--- src/rtl/multicycle_muldiv_pkg.sv ---
// Shared definitions for the iterative RV32M multiply/divide unit:
// datapath width, ALU function codes and the FSM state type that core
// control can observe when debugging stalls.
package multicycle_muldiv_pkg;

    localparam int MULDIV_XLEN = 32;

    localparam logic [4:0] ALU_ZERO   = 5'd0;
    localparam logic [4:0] ALU_MUL    = 5'd11;
    localparam logic [4:0] ALU_MULH   = 5'd12;
    localparam logic [4:0] ALU_MULHSU = 5'd13;
    localparam logic [4:0] ALU_MULHU  = 5'd14;
    localparam logic [4:0] ALU_DIV    = 5'd15;
    localparam logic [4:0] ALU_DIVU   = 5'd16;
    localparam logic [4:0] ALU_REM    = 5'd17;
    localparam logic [4:0] ALU_REMU   = 5'd18;

    typedef enum logic [1:0] {
        IDLE   = 2'd0,
        CALC   = 2'd1,
        FINISH = 2'd2
    } muldiv_state_t;

    // True for the four codes that use the restoring divider
    function automatic logic is_div_op(input logic [4:0] f);
        return (f == ALU_DIV) || (f == ALU_DIVU) || (f == ALU_REM) || (f == ALU_REMU);
    endfunction

    // rs1 is treated as two's complement for these codes
    function automatic logic a_is_signed(input logic [4:0] f);
        return (f == ALU_MUL) || (f == ALU_MULH) || (f == ALU_MULHSU) ||
               (f == ALU_DIV) || (f == ALU_REM);
    endfunction

    // rs2 is treated as two's complement for these codes
    function automatic logic b_is_signed(input logic [4:0] f);
        return (f == ALU_MUL) || (f == ALU_MULH) || (f == ALU_DIV) || (f == ALU_REM);
    endfunction

endpackage

--- src/rtl/multicycle_muldiv_sign_fixup.sv ---
// Combinational result stage: turns the unsigned magnitudes left by the
// iteration datapath into the architectural result, applying the sign
// correction and the divide-by-zero / signed-overflow overrides.
module multicycle_muldiv_sign_fixup
    import multicycle_muldiv_pkg::*;
#(
    parameter int XLEN = MULDIV_XLEN
) (
    input  logic [4:0]      func,
    input  logic [XLEN-1:0] hi,
    input  logic [XLEN-1:0] lo,
    input  logic            neg_result,
    input  logic            sign_a,
    input  logic            div_zero,
    input  logic            div_ovf,
    output logic [XLEN-1:0] result
);

    logic [2*XLEN-1:0] product;
    logic [2*XLEN-1:0] product_s;
    logic [XLEN-1:0]   quo_s;
    logic [XLEN-1:0]   rem_s;

    // Signed product/quotient/remainder, then select by function code.
    // A zero divisor leaves the full dividend magnitude in the remainder,
    // so re-signing it with sign_a reproduces operand_a exactly.
    always_comb begin
        product   = {hi, lo};
        product_s = neg_result ? -product : product;
        quo_s     = neg_result ? -lo : lo;
        rem_s     = sign_a ? -hi : hi;
        result    = '0;
        case (func)
            ALU_MUL: begin
                result = product_s[XLEN-1:0];
            end
            ALU_MULH, ALU_MULHSU, ALU_MULHU: begin
                result = product_s[2*XLEN-1:XLEN];
            end
            ALU_DIV, ALU_DIVU: begin
                if (div_zero) begin
                    result = '1;
                end else if (div_ovf) begin
                    result = {1'b1, {(XLEN-1){1'b0}}};
                end else begin
                    result = quo_s;
                end
            end
            ALU_REM, ALU_REMU: begin
                if (div_ovf && !div_zero) begin
                    result = '0;
                end else begin
                    result = rem_s;
                end
            end
            default: begin
                result = '0;
            end
        endcase
    end

endmodule

--- src/rtl/multicycle_muldiv.sv ---
// Iterative RV32M execution unit. Every accepted operation takes a fixed
// XLEN+1 edges after accept, so core control only needs a stall counter.
// The iteration datapath works purely on magnitudes; signs are restored
// by the fixup stage in FINISH.
module multicycle_muldiv
    import multicycle_muldiv_pkg::*;
#(
    parameter int XLEN = MULDIV_XLEN
) (
    input  logic            clock,
    input  logic            reset_n,
    input  logic            start,
    input  logic            abort,
    input  logic [4:0]      alu_function,
    input  logic [XLEN-1:0] operand_a,
    input  logic [XLEN-1:0] operand_b,
    output logic            busy,
    output logic            done,
    output logic [XLEN-1:0] result
);

    localparam int CNT_W = $clog2(XLEN) + 1;

    muldiv_state_t state_q, state_next;

    logic [4:0]      func_q;
    logic            is_div_q;
    logic            sign_a_q;
    logic            neg_q;
    logic            div_zero_q;
    logic            div_ovf_q;
    logic [XLEN-1:0] hi_q;
    logic [XLEN-1:0] lo_q;
    logic [XLEN-1:0] opnd_q;
    logic [CNT_W-1:0] count_q;

    logic            accept;
    logic            finish_write;
    logic            in_sign_a;
    logic            in_sign_b;
    logic            in_is_div;
    logic [XLEN-1:0] in_mag_a;
    logic [XLEN-1:0] in_mag_b;

    logic [XLEN:0]   mul_sum;
    logic [XLEN:0]   div_shift;
    logic [XLEN-1:0] div_diff;
    logic [XLEN-1:0] hi_step;
    logic [XLEN-1:0] lo_step;
    logic [XLEN-1:0] fixup_result;

    assign busy = (state_q != IDLE);

    // State register
    always_ff @(posedge clock or negedge reset_n) begin
        if (!reset_n) begin
            state_q <= IDLE;
        end else begin
            state_q <= state_next;
        end
    end

    // Next-state logic; abort beats everything, including a start in IDLE
    always_comb begin
        state_next   = state_q;
        accept       = 1'b0;
        finish_write = 1'b0;
        case (state_q)
            IDLE: begin
                if (start && !abort) begin
                    state_next = CALC;
                    accept     = 1'b1;
                end
            end
            CALC: begin
                if (abort) begin
                    state_next = IDLE;
                end else if (count_q == CNT_W'(1)) begin
                    state_next = FINISH;
                end
            end
            FINISH: begin
                state_next   = IDLE;
                finish_write = !abort;
            end
            default: begin
                state_next = IDLE;
            end
        endcase
    end

    // Operand decode at accept: sign flags, magnitudes and special cases
    always_comb begin
        in_is_div = is_div_op(alu_function);
        in_sign_a = a_is_signed(alu_function) && operand_a[XLEN-1];
        in_sign_b = b_is_signed(alu_function) && operand_b[XLEN-1];
        in_mag_a  = in_sign_a ? -operand_a : operand_a;
        in_mag_b  = in_sign_b ? -operand_b : operand_b;
    end

    // One radix-2 step: shift-add for multiply, restoring subtract for divide
    always_comb begin
        mul_sum   = {1'b0, hi_q} + (lo_q[0] ? {1'b0, opnd_q} : {(XLEN+1){1'b0}});
        div_shift = {hi_q, lo_q[XLEN-1]};
        div_diff  = div_shift[XLEN-1:0] - opnd_q;
        if (is_div_q) begin
            if (div_shift >= {1'b0, opnd_q}) begin
                hi_step = div_diff;
                lo_step = {lo_q[XLEN-2:0], 1'b1};
            end else begin
                hi_step = div_shift[XLEN-1:0];
                lo_step = {lo_q[XLEN-2:0], 1'b0};
            end
        end else begin
            hi_step = mul_sum[XLEN:1];
            lo_step = {mul_sum[0], lo_q[XLEN-1:1]};
        end
    end

    // Datapath registers: latch at accept, iterate in CALC, publish in FINISH
    always_ff @(posedge clock or negedge reset_n) begin
        if (!reset_n) begin
            func_q     <= '0;
            is_div_q   <= 1'b0;
            sign_a_q   <= 1'b0;
            neg_q      <= 1'b0;
            div_zero_q <= 1'b0;
            div_ovf_q  <= 1'b0;
            hi_q       <= '0;
            lo_q       <= '0;
            opnd_q     <= '0;
            count_q    <= '0;
            done       <= 1'b0;
            result     <= '0;
        end else begin
            done <= 1'b0;
            if (accept) begin
                func_q     <= alu_function;
                is_div_q   <= in_is_div;
                sign_a_q   <= in_sign_a;
                neg_q      <= in_sign_a ^ in_sign_b;
                div_zero_q <= (operand_b == '0);
                div_ovf_q  <= ((alu_function == ALU_DIV) || (alu_function == ALU_REM)) &&
                              (operand_a == {1'b1, {(XLEN-1){1'b0}}}) && (operand_b == '1);
                hi_q       <= '0;
                lo_q       <= in_is_div ? in_mag_a : in_mag_b;
                opnd_q     <= in_is_div ? in_mag_b : in_mag_a;
                count_q    <= CNT_W'(XLEN);
            end else if ((state_q == CALC) && !abort) begin
                hi_q    <= hi_step;
                lo_q    <= lo_step;
                count_q <= count_q - CNT_W'(1);
            end else if (finish_write) begin
                result <= fixup_result;
                done   <= 1'b1;
            end
        end
    end

    multicycle_muldiv_sign_fixup #(
        .XLEN(XLEN)
    ) u_sign_fixup (
        .func      (func_q),
        .hi        (hi_q),
        .lo        (lo_q),
        .neg_result(neg_q),
        .sign_a    (sign_a_q),
        .div_zero  (div_zero_q),
        .div_ovf   (div_ovf_q),
        .result    (fixup_result)
    );

endmodule

--- config.mk ---
export PLATFORM = ihp-sg13g2
export DESIGN_NAME = multicycle_muldiv
export DESIGN_NICKNAME = d
export VERILOG_FILES = /design/src/rtl/multicycle_muldiv_pkg.sv /design/src/rtl/multicycle_muldiv_sign_fixup.sv /design/src/rtl/multicycle_muldiv.sv
export SDC_FILE = /design/constraint.sdc
export NUM_CORES = 1
export LEC_CHECK = 0
export BUFFER_PORTS_ARGS = -buffer_cell sg13g2_buf_4
export CAP_MARGIN = 20
export CORE_MARGIN = 20
export CORE_UTILIZATION = 55
export CTS_BUF_LIST = sg13g2_buf_4 sg13g2_buf_8
export CTS_CLUSTER_DIAMETER = 200
export DETAILED_ROUTE_END_ITERATION = 8
export MAX_ROUTING_LAYER = Metal4
export PLACE_DENSITY = 0.74
export REMOVE_ABC_BUFFERS = 1
export SYNTH_ARGS = -nofsm -noshare
export SYNTH_HDL_FRONTEND = slang
export SYNTH_SLANG_ARGS = --single-unit
--- constraint.sdc ---
create_clock -name clock -period 3.2 [get_ports clock]
set_input_delay 0.64 -clock clock [delete_from_list [all_inputs] [get_ports clock]]
set_output_delay 0.64 -clock clock [all_outputs]
set_load 0.02 [all_outputs]
==> impl_metrics.prom, run 1 <==
# TYPE chip_impl_metric gauge
chip_impl_metric{name="critical-path-max-stage-delay",unit="ns"} 0.26
chip_impl_metric{name="dr_vias",unit=""} 16600
chip_impl_metric{name="dr.pass1.iters",unit=""} 7
chip_impl_metric{name="part_of_the_power_in_registers",unit=""} 0.358
chip_impl_metric{name="post_drt_wl_per_cell",unit="um"} 29.2
chip_impl_info{name="element_type_at_the_critical_path_start",value="register"} 1
chip_impl_metric{name="fin_skew",unit="ns"} 0.00933
chip_impl_metric{name="post-place-ws",unit="ns"} 0.0377
chip_impl_metric{name="routed_via_count_divided_by_cell_count",unit=""} 6.84
chip_impl_metric{name="clock_network_power_share",unit=""} 0.172
chip_impl_metric{name="syn-instance-count",unit=""} 2297
chip_impl_metric{name="power.switching",unit="uW"} 4150
chip_impl_metric{name="antenna_violations_before_repair",unit=""} 0
chip_impl_metric{name="ys_ff_latch",unit=""} 147
chip_impl_metric{name="setup_viol",unit=""} 0
chip_impl_metric{name="starting_utilization_of_the_core_area",unit=""} 0.564
chip_impl_metric{name="total_leakage_power",unit="uW"} 1.35
chip_impl_metric{name="ys_warn_count",unit=""} 1
chip_impl_metric{name="number_of_max_fanout_violations_in_the_final_report",unit=""} 1
chip_impl_metric{name="max_slew.worst_pin.slew",unit="ns"} 0.787
chip_impl_metric{name="max_cap_violations",unit=""} 0
chip_impl_metric{name="power_per_unit_of_standard_cell_area",unit="nW/um^2"} 351
chip_impl_metric{name="post_dp_cell_area",unit="um^2"} 28700
chip_impl_info{name="synth_ff_type",value="dfrbpq_1"} 1
chip_impl_info{name="setup.worst_path.class",value="reg2reg"} 1
chip_impl_metric{name="post_detail_place_hpwl",unit="um"} 57000
chip_impl_metric{name="yosys_top_cell_area_share",unit=""} 0.260
chip_impl_metric{name="grt_util_metal2",unit=""} 0.310
chip_impl_metric{name="maximum_net_fanout_on_the_critical_path",unit=""} 8
chip_impl_metric{name="cts_buffers",unit=""} 49
chip_impl_metric{name="final_cell_area",unit="um^2"} 30000
chip_impl_info{name="crit_chain",value="buf_1, nand2b_1, a221oi_1, buf_2, o21ai_1, a21oi_2, o21ai_1, a21o_1, a21o_1, nor3_1, nor4_1, nor3_1, buf_1, buf_2, buf_1, nand2_1, xor2_1, o21ai_1"} 1
chip_impl_metric{name="flow.area_growth_from_synthesis",unit="%"} 8.25
chip_impl_metric{name="ir_drop",unit="V"} 0.0107
chip_impl_metric{name="drt-total-wl",unit="um"} 70600
chip_impl_metric{name="num-fill-cells",unit=""} 2724
chip_impl_info{name="most_used_layer_global_route",value="Metal2"} 1
chip_impl_metric{name="first_pass_grt_wire_length",unit="um"} 108000
chip_impl_metric{name="power.switching_fraction",unit=""} 0.394
chip_impl_metric{name="cts_hold_repair.buffers",unit=""} 0
chip_impl_metric{name="post_layout_total_power",unit="uW"} 10500
chip_impl_info{name="tritoncts",value="built"} 1
chip_impl_metric{name="vias_in_the_first_global_route",unit=""} 16000
chip_impl_metric{name="syn_area_per_cell",unit="um^2"} 12.1
chip_impl_metric{name="ioPinCount",unit=""} 107
chip_impl_metric{name="placement.io_buffers",unit=""} 106
chip_impl_metric{name="die_outline_height",unit="um"} 264
chip_impl_info{name="clockRootBuffer",value="buf_8"} 1
chip_impl_info{name="outcome",value="complete, but fails checks"} 1
chip_impl_metric{name="power.internal",unit="uW"} 6380
chip_impl_metric{name="arrival",unit="ns"} 3.21
chip_impl_metric{name="comb_power_share",unit=""} 0.470
chip_impl_metric{name="clk-insertion-delay-late",unit="ns"} 0.31
chip_impl_metric{name="slew_violations",unit=""} 0
chip_impl_metric{name="insertedDiodeCount",unit=""} 0
chip_impl_info{name="worstSetupEndpointType",value="register"} 1
chip_impl_info{name="timing.hold.worst.class",value="reg2reg"} 1
chip_impl_metric{name="die_footprint",unit="um^2"} 69900
chip_impl_metric{name="grt_max_degree",unit=""} 17
chip_impl_metric{name="antenna_violating_nets_post_route",unit=""} 0
chip_impl_metric{name="synth.yosys.seq_area_share",unit=""} 0.260
chip_impl_info{name="synth_common_cells",value="313 x nand2_1, 275 x o21ai_1, 253 x buf_1"} 1
chip_impl_metric{name="finalSetupTns",unit="ns"} 0
chip_impl_metric{name="clock.fmax",unit="GHz"} 0.328
chip_impl_metric{name="relSlewSlack",unit=""} 0.686
chip_impl_metric{name="drt_iter0_markers",unit=""} 1230
chip_impl_info{name="largest_cells_by_area_after_synthesis",value="dfrbpq_1 26%, xnor2_1 11%, o21ai_1 9.0%"} 1
chip_impl_metric{name="required",unit="ns"} 3.37
chip_impl_metric{name="grt.metal3_usage",unit=""} 0.218
chip_impl_metric{name="report.final.hold_viol_count",unit=""} 0
chip_impl_metric{name="fp-row-count",unit=""} 58
chip_impl_metric{name="cts.path.max_buffers",unit=""} 3
chip_impl_metric{name="setup_ws",unit="ns"} 0.151
chip_impl_info{name="yosysTopAreaCell",value="dfrbpq_1"} 1
chip_impl_info{name="synth.most_common_cell",value="nand2_1"} 1
chip_impl_metric{name="period_minus_slack",unit="ns"} 3.05
chip_impl_metric{name="grt_usage",unit=""} 0.182
chip_impl_metric{name="num-nets-final",unit=""} 2485
chip_impl_metric{name="yosysUniqueCellTypes",unit=""} 34
chip_impl_metric{name="number_of_tap_cells_inserted",unit=""} 0
chip_impl_metric{name="cts.reportedPaths.clkPinSlew",unit="ns"} 0.03
chip_impl_info{name="violations",value="max-fanout violations"} 1
chip_impl_metric{name="gp_congestion",unit=""} 0.679
chip_impl_metric{name="grt.overflow.total",unit=""} 0
chip_impl_metric{name="metal4_usage",unit=""} 0.00857
chip_impl_metric{name="clock-sinks",unit=""} 147
chip_impl_info{name="timing.critical_path.slowest_stage_cell",value="nor3_1"} 1
chip_impl_metric{name="cts_htree_levels",unit=""} 5
chip_impl_metric{name="floorplan.core_area",unit="um^2"} 49100
chip_impl_metric{name="chipWidth",unit="um"} 264
chip_impl_metric{name="synth.cell_area",unit="um^2"} 27700
chip_impl_metric{name="route.detailed.drc",unit=""} 0
chip_impl_metric{name="period_share",unit=""} 0.953
chip_impl_metric{name="drive_gt1_frac",unit=""} 0.0764
[power by group through the flow]
stage / Sequential (uW) / Combinational [uW] / Clock [uW]
finish: 3770 / 4960 / 1810
global route: 3830 / 5390 / 1880
CTS: 3760 / 4810 / 1790
detailed placement: 3770 / 4780 / 0
global placement: 3760 / 4680 / 0
floorplan: 3980 / 3000 / 0
[layer usage]
layer / vias up / wire length [um]
Metal5: - / 0
Metal4: 0 / 5490
Metal3: 782 / 32900
Metal2: 7765 / 32200
Metal1: 8016 / -
[state kept, by name, summed over array words and instances, names as in the netlist, 2 cells and up]
| signal | flops |
|---|---|
| func_q | 5 |
| lo_q | 32 |
| opnd_q | 32 |
| count_q | 6 |
| hi_q | 32 |
| result | 32 |
| state_q | 2 |
[path summary, 6_finish.rpt]
path / from / end / slack, ns / cells past startpoint
setup reg to reg: hi_q[0] / hi_q[0] / 0.15 / 18
max in group asynchronous: reset_n / lo_q[4] / 1.83 / 4
setup / recovery: hi_q[0] / hi_q[0] / 0.15 / 18
hold reg to reg: result[8] / result[8] / 0.29 / 2
min in group asynchronous: reset_n / opnd_q[16] / 0.74 / 2
hold / removal: result[8] / result[8] / 0.29 / 2
[worst max-delay path: cells and delay by family, from the launching register on]
family          cells  cell delay [ns]
xor+xnor            1             0.11
buf+inv             5             0.77
simple gates        5             0.71
flops               1             0.21
compound gates      7             1.11
[metrics by stage]
step,hold WS (ns),instances,utilization
after floorplan,0.289,1999,-
after global placement,0.275,2354,0.584
after detailed placement,0.284,2354,0.584
after CTS,0.292,2416,0.609
after global routing,0.302,2423,0.610
final,0.287,2423,0.610
[final cells by class]
class / count / area [um^2] / share of cell area
Multi-Input combinational cell: 1745 / 17500 / 0.585
Clock buffer: 49 / 1160 / 0.0385
Clock inverter: 13 / 70.8 / 0.00236
Inverter: 107 / 582 / 0.0194
Sequential cell: 147 / 7200 / 0.240
Timing Repair Buffer: 362 / 3450 / 0.115
[cells in the final DEF (no fill, tap or decap), types with 59 or more instances in the layout]
master and count:
a21oi_1 169, a22oi_1 80, buf_1 241, buf_4 108
dfrbpq_1 147, inv_1 120, nand2_1 313, nand2b_1 59
nor2_1 174, o21ai_1 275, xnor2_1 205
[kinds of logic (layout without fill, tap and decap cells)]
kind of cell | after synthesis | count (layout) | share of synthesized area
buffers and inverters | 405 | 531 | 0.108
AO/OA/AOI/OAI | 604 | 604 | 0.217
multiplexers | 26 | 26 | 0.0170
AND/OR/NAND/NOR | 852 | 852 | 0.260
XOR/XNOR | 263 | 263 | 0.138
flip-flops | 147 | 147 | 0.260
[what timing repair did]
action                                  CTS  global route
endpoints found under the setup margin    0            21
resized for setup                         0             1
setup buffers                             0             7
Note: power is estimated with default switching activity, not from simulation.
==> run 2: changes to the inputs <==
--- a/config.mk
+++ b/config.mk
@@ -13,7 +13,7 @@
 export CTS_CLUSTER_DIAMETER = 200
 export DETAILED_ROUTE_END_ITERATION = 8
 export MAX_ROUTING_LAYER = Metal4
-export PLACE_DENSITY = 0.74
+export PLACE_DENSITY_LB_ADDON = 0.05
 export REMOVE_ABC_BUFFERS = 1
 export SYNTH_ARGS = -nofsm -noshare
 export SYNTH_HDL_FRONTEND = slang
==> impl_metrics.prom, run 2 (same netlist as run 1, synthesis figures left out) <==
# TYPE chip_impl_metric gauge
chip_impl_metric{name="vias_in_the_first_global_route",unit=""} 16000
chip_impl_info{name="outcome",value="complete, but fails checks"} 1
chip_impl_metric{name="max_slew.worst_pin.slew",unit="ns"} 0.786
chip_impl_metric{name="drt-total-wl",unit="um"} 71000
chip_impl_metric{name="finalSetupTns",unit="ns"} 0
chip_impl_metric{name="drt_iter0_markers",unit=""} 1103
chip_impl_metric{name="hold-path-cell-count",unit=""} 2
chip_impl_metric{name="antenna_violating_nets_post_route",unit=""} 0
chip_impl_info{name="setup.worst_path.class",value="reg2reg"} 1
chip_impl_metric{name="period_minus_slack",unit="ns"} 3.00
chip_impl_metric{name="dr_vias",unit=""} 16200
chip_impl_metric{name="total_leakage_power",unit="uW"} 1.33
chip_impl_metric{name="grt.overflow.total",unit=""} 0
chip_impl_info{name="element_type_at_the_critical_path_start",value="register"} 1
chip_impl_metric{name="gp_congestion",unit=""} 0.689
chip_impl_metric{name="max_cap_violations",unit=""} 0
chip_impl_metric{name="fin_skew",unit="ns"} 0.0112
chip_impl_info{name="timing.hold.worst_endpoint",value="result[19]"} 1
chip_impl_metric{name="insertedDiodeCount",unit=""} 0
chip_impl_metric{name="first_pass_grt_wire_length",unit="um"} 108000
chip_impl_metric{name="flow.area_growth_from_synthesis",unit="%"} 8.29
chip_impl_metric{name="drive_gt1_frac",unit=""} 0.0793
chip_impl_metric{name="setup_viol",unit=""} 0
chip_impl_metric{name="ioPinCount",unit=""} 107
chip_impl_info{name="layout.cells.most_common",value="nand2_1"} 1
chip_impl_metric{name="antenna_violations_before_repair",unit=""} 0
chip_impl_metric{name="starting_utilization_of_the_core_area",unit=""} 0.564
chip_impl_metric{name="number_of_tap_cells_inserted",unit=""} 0
chip_impl_metric{name="route.detailed.drc",unit=""} 0
chip_impl_info{name="setup_repair_after_global_routing_missed_its_margin",value="false"} 1
chip_impl_metric{name="floorplan.core_area",unit="um^2"} 49100
chip_impl_metric{name="clock-sinks",unit=""} 147
chip_impl_info{name="tritoncts",value="built"} 1
chip_impl_info{name="worstSetupEndpointType",value="register"} 1
chip_impl_metric{name="die_footprint",unit="um^2"} 69900
chip_impl_metric{name="ir_drop",unit="V"} 0.0104
chip_impl_metric{name="setup.reg_to_reg.worst_slack",unit="ns"} 0.20
chip_impl_metric{name="clock.fmax",unit="GHz"} 0.333
chip_impl_metric{name="post_detail_place_hpwl",unit="um"} 57300
chip_impl_info{name="timing.hold.worst.class",value="reg2reg"} 1
chip_impl_metric{name="slew_violations",unit=""} 0
chip_impl_info{name="worst_hold_startpoint",value="result[19]"} 1
chip_impl_metric{name="cts_buffers",unit=""} 49
chip_impl_metric{name="dr.pass1.iters",unit=""} 5
chip_impl_metric{name="cts.reportedPaths.clkPinSlew",unit="ns"} 0.03
chip_impl_metric{name="cts_hold_repair.buffers",unit=""} 0
chip_impl_metric{name="number_of_max_fanout_violations_in_the_final_report",unit=""} 1
chip_impl_metric{name="report.final.hold_viol_count",unit=""} 0
chip_impl_info{name="r2r-start",value="lo_q[1]"} 1
chip_impl_metric{name="post_drt_wl_per_cell",unit="um"} 29.3
chip_impl_info{name="violations",value="max-fanout violations"} 1
chip_impl_metric{name="routed_via_count_divided_by_cell_count",unit=""} 6.68
chip_impl_metric{name="die_outline_height",unit="um"} 264
chip_impl_metric{name="chipWidth",unit="um"} 264
chip_impl_metric{name="placement.io_buffers",unit=""} 106
chip_impl_metric{name="required",unit="ns"} 3.38
chip_impl_metric{name="post-route-util",unit=""} 0.610
chip_impl_metric{name="fp-row-count",unit=""} 58
chip_impl_metric{name="period_share",unit=""} 0.937
chip_impl_metric{name="worst-r2r-cell-count",unit=""} 16
chip_impl_metric{name="arrival",unit="ns"} 3.17
chip_impl_metric{name="maximum_net_fanout_on_the_critical_path",unit=""} 8
chip_impl_metric{name="num-nets-final",unit=""} 2484
chip_impl_info{name="worst_r2r_endpoint",value="result[20]"} 1
chip_impl_metric{name="power_per_unit_of_standard_cell_area",unit="nW/um^2"} 346
chip_impl_metric{name="cts_htree_levels",unit=""} 5
chip_impl_metric{name="clk-insertion-delay-late",unit="ns"} 0.31
chip_impl_info{name="mostFrequentLayoutCells",value="313 x nand2_1, 275 x o21ai_1, 235 x buf_1"} 1
chip_impl_metric{name="grt_usage",unit=""} 0.183
chip_impl_metric{name="grt_max_degree",unit=""} 17
chip_impl_metric{name="relSlewSlack",unit=""} 0.687
chip_impl_metric{name="cts.path.max_buffers",unit=""} 3
chip_impl_info{name="clockRootBuffer",value="buf_8"} 1
## run 2: changes by cell type in the layout (fill, tap and decap cells not counted)
cell | previous run | this run
buf_1 | 241 | 235
buf_2 | 12 | 16
buf_4 | 108 | 110
buf_8 | 50 | 49
nor3_1 | 50 | 48
nor3_2 | 1 | 3
## run 2: repair_timing
action	in CTS	in global routing
setup buffers	0	3
gates resized for setup	0	4
endpoints found under the setup margin	0	19
## run 2: metal layers
metal | track usage | vias up | part of all wire | wire length, um
Metal2 | 0.306 | 7614 | 0.47 | 33300
Metal3 | 0.228 | 562 | 0.48 | 33900
Metal5 | - | - | 0 | 0
Metal4 | 0.00348 | 0 | 0.053 | 3770
Metal1 | - | 8007 | - | -
## run 2: metrics by stage
step           hold slack, ns  total power (uW)  std cells  worst slack (ns)  area [um^2]
2_1_floorplan           0.289              6980       1999             -1.99        25300
3_3_place_gp            0.280              8350       2357            0.0538        28700
3_5_place_dp            0.282              8420       2357           -0.0171        28700
4_1_cts                 0.292             10300       2419             0.139        30000
5_1_grt                 0.309             11000       2422            0.0115        30000
6_report                0.292             10400       2422             0.201        30000
## run 2: area by class of cell
type	count	area, um^2
sequential	147	7200
clock buffer	49	1160
inverter	107	582
multi-input combinational	1745	17500
fill	2823	19100
timing repair buffer	361	3450
clock inverter	13	70.8
## run 2: power breakdown
group	switching, uW	internal [uW]
Clock	686	1130
Combinational	2880	1920
Sequential	487	3270
## run 2: worst max-delay path by stage
| stage | depth (start not counted) | to | from | slack (ns) |
|---|---|---|---|---|
| final | 16 | result[20] | lo_q[1] | 0.20 |
| after global placement | 15 | opnd_q[30] | operand_a[1] | 0.05 |
| after global routing | 16 | result[7] | lo_q[1] | 0.01 |
| after CTS | 14 | hi_q[30] | opnd_q[0] | 0.14 |
| after floorplan | 6 | hi_q[16] | start | -1.99 |
| after detailed placement | 15 | opnd_q[31] | operand_a[1] | -0.02 |
## run 2: critical path: stages (launching register included)
cell	delay, ns
dfrbpq_1	0.22
or4_1	0.29
or4_1	0.26
nor4_2	0.19
nand4_1	0.15
buf_1	0.13
or4_1	0.23
or4_1	0.25
or3_1	0.19
nand2b_2	0.13
or2_1	0.13
buf_4	0.11
buf_4	0.10
o21ai_1	0.10
o21ai_1	0.08
a221oi_1	0.24
a21oi_1	0.07
==> run 3: changes to the inputs <==
--- a/config.mk
+++ b/config.mk
@@ -7,6 +7,7 @@
 export LEC_CHECK = 0
 export BUFFER_PORTS_ARGS = -buffer_cell sg13g2_buf_4
 export CAP_MARGIN = 20
+export CORE_ASPECT_RATIO = 0.8
 export CORE_MARGIN = 20
 export CORE_UTILIZATION = 55
 export CTS_BUF_LIST = sg13g2_buf_4 sg13g2_buf_8
@@ -18,3 +19,4 @@
 export SYNTH_ARGS = -nofsm -noshare
 export SYNTH_HDL_FRONTEND = slang
 export SYNTH_SLANG_ARGS = --single-unit
+export TNS_END_PERCENT = 50
==> impl_metrics.prom, run 3 (same netlist as run 1, synthesis figures left out) <==
# TYPE chip_impl_metric gauge
chip_impl_metric{name="ioPinCount",unit=""} 107
chip_impl_metric{name="setup_viol",unit=""} 0
chip_impl_metric{name="cts_htree_levels",unit=""} 5
chip_impl_info{name="element_type_at_the_critical_path_start",value="register"} 1
chip_impl_info{name="violations",value="max-fanout violations"} 1
chip_impl_metric{name="cts_hold_repair.buffers",unit=""} 0
chip_impl_metric{name="fp-row-count",unit=""} 52
chip_impl_metric{name="vias_in_the_first_global_route",unit=""} 16200
chip_impl_metric{name="drive_gt1_frac",unit=""} 0.0759
chip_impl_info{name="outcome",value="complete, but fails checks"} 1
chip_impl_metric{name="number_of_max_fanout_violations_in_the_final_report",unit=""} 1
chip_impl_metric{name="post_drt_wl_per_cell",unit="um"} 29.9
chip_impl_metric{name="antenna_violations_before_repair",unit=""} 0
chip_impl_metric{name="die_footprint",unit="um^2"} 70000
chip_impl_info{name="setup_repair_after_global_routing_missed_its_margin",value="false"} 1
chip_impl_metric{name="dr_vias",unit=""} 16300
chip_impl_metric{name="antenna_violating_nets_post_route",unit=""} 0
chip_impl_metric{name="arrival",unit="ns"} 3.19
chip_impl_metric{name="ir_drop",unit="V"} 0.0130
chip_impl_metric{name="total_leakage_power",unit="uW"} 1.34
chip_impl_metric{name="hold-path-cell-count",unit=""} 2
chip_impl_metric{name="num-fill-cells",unit=""} 2794
chip_impl_metric{name="first_pass_grt_wire_length",unit="um"} 110000
chip_impl_metric{name="cts.reportedPaths.clkPinSlew",unit="ns"} 0.03
chip_impl_metric{name="placement.io_buffers",unit=""} 106
chip_impl_metric{name="post-place-ws",unit="ns"} 0.0674
chip_impl_metric{name="die_outline_height",unit="um"} 241
chip_impl_metric{name="post_detail_place_hpwl",unit="um"} 58400
chip_impl_metric{name="required",unit="ns"} 3.39
chip_impl_metric{name="setup_ws",unit="ns"} 0.196
chip_impl_metric{name="maximum_net_fanout_on_the_critical_path",unit=""} 7
chip_impl_metric{name="max_cap_violations",unit=""} 0
chip_impl_info{name="tritoncts",value="built"} 1
chip_impl_info{name="setup.worst_path.class",value="reg2reg"} 1
chip_impl_metric{name="chipWidth",unit="um"} 291
chip_impl_info{name="clockRootBuffer",value="buf_8"} 1
chip_impl_metric{name="dr.pass1.iters",unit=""} 5
chip_impl_metric{name="power_per_unit_of_standard_cell_area",unit="nW/um^2"} 350
chip_impl_metric{name="grt.overflow.total",unit=""} 0
chip_impl_metric{name="max_slew.worst_pin.slew",unit="ns"} 0.748
chip_impl_metric{name="clock-sinks",unit=""} 147
chip_impl_metric{name="slew_violations",unit=""} 0
chip_impl_metric{name="starting_utilization_of_the_core_area",unit=""} 0.563
chip_impl_info{name="worstSetupEndpointType",value="register"} 1
chip_impl_metric{name="drt_iter0_markers",unit=""} 1079
chip_impl_metric{name="floorplan.core_area",unit="um^2"} 49300
chip_impl_info{name="mostFrequentLayoutCells",value="313 x nand2_1, 275 x o21ai_1, 241 x buf_1"} 1
chip_impl_metric{name="grt_max_degree",unit=""} 17
chip_impl_metric{name="routed_via_count_divided_by_cell_count",unit=""} 6.73
chip_impl_metric{name="report.final.hold_viol_count",unit=""} 0
chip_impl_metric{name="gp_congestion",unit=""} 0.668
chip_impl_info{name="layout.cells.most_common",value="nand2_1"} 1
chip_impl_metric{name="fin_skew",unit="ns"} 0.0109
chip_impl_metric{name="cts.path.max_buffers",unit=""} 3
chip_impl_metric{name="period_minus_slack",unit="ns"} 3.00
chip_impl_metric{name="relSlewSlack",unit=""} 0.702
chip_impl_info{name="timing.hold.worst.class",value="reg2reg"} 1
chip_impl_metric{name="clock.fmax",unit="GHz"} 0.333
chip_impl_metric{name="flow.area_growth_from_synthesis",unit="%"} 8.26
chip_impl_metric{name="route.detailed.drc",unit=""} 0
chip_impl_metric{name="insertedDiodeCount",unit=""} 0
chip_impl_metric{name="number_of_tap_cells_inserted",unit=""} 0
chip_impl_metric{name="clk-insertion-delay-late",unit="ns"} 0.32
chip_impl_metric{name="final_cell_area",unit="um^2"} 30000
chip_impl_metric{name="num-nets-final",unit=""} 2485
chip_impl_metric{name="cts_buffers",unit=""} 49
chip_impl_metric{name="worst-r2r-cell-count",unit=""} 16
chip_impl_metric{name="post_dp_cell_area",unit="um^2"} 28700
chip_impl_metric{name="period_share",unit=""} 0.939
chip_impl_metric{name="grt_usage",unit=""} 0.186
chip_impl_metric{name="drt-total-wl",unit="um"} 72500
chip_impl_metric{name="worst_hold_slack",unit="ns"} 0.288
run 3: cell count changes in the layout (fill, tap and decap cells not counted), sizes merged:
| cell | previous run | this run |
|---|---|---|
| buf | 410 | 411 |
run 3: metal layers:
layer	routed length (um)	GRT usage	part of all wire
Metal5	0	-	0
Metal4	4230	0.00432	0.058
Metal3	36100	0.242	0.50
Metal2	32100	0.298	0.44
run 3: final cells by class:
type                       instances  area (um^2)  area share
inverter                         107          582      0.0194
clock inverter                    13         70.8     0.00236
sequential                       147         7200       0.240
timing repair buffer             362         3470       0.116
clock buffer                      49         1160      0.0385
multi-input combinational       1745        17500       0.584
run 3: through the flow:
step | TNS [ns] | total power (uW) | cells | utilization
after floorplan | -87.37 | 6980 | 1999 | -
after global placement | 0 | 8470 | 2358 | 0.583
after detailed placement | 0 | 8540 | 2358 | 0.583
after CTS | 0 | 10400 | 2420 | 0.608
after global routing | 0 | 11100 | 2423 | 0.609
final | 0 | 10500 | 2423 | 0.609
run 3: power breakdown:
part           internal, uW  switching (uW)
combinational          1970            2960
sequential             3280             495
clock                  1130             674
run 3: worst max-delay path, cell delays in order, from the launching register on:
cell      delay [ns]
dfrbpq_1        0.23
or4_1           0.30
or4_1           0.26
nor4_2          0.16
nand4_1         0.12
buf_2           0.12
or4_1           0.23
or4_1           0.24
or3_1           0.23
nand2b_2        0.15
or2_1           0.15
buf_4           0.12
buf_4           0.10
o21ai_1         0.10
o21ai_1         0.08
a221oi_1        0.21
a21oi_1         0.06
run 3: timing repair:
action / CTS / global route
setup buffers: 0 / 3
gates resized for setup: 0 / 0
setup endpoints to repair: 0 / 8
run 3: worst paths after layout:
path | start | to | slack, ns
max in group asynchronous | reset_n | lo_q[11] | 1.69
max | lo_q[1] | result[20] | 0.20
min | result[8] | result[8] | 0.29
min in group asynchronous | reset_n | lo_q[26] | 0.72
max reg2reg | lo_q[1] | result[20] | 0.20
min reg2reg | result[8] | result[8] | 0.29
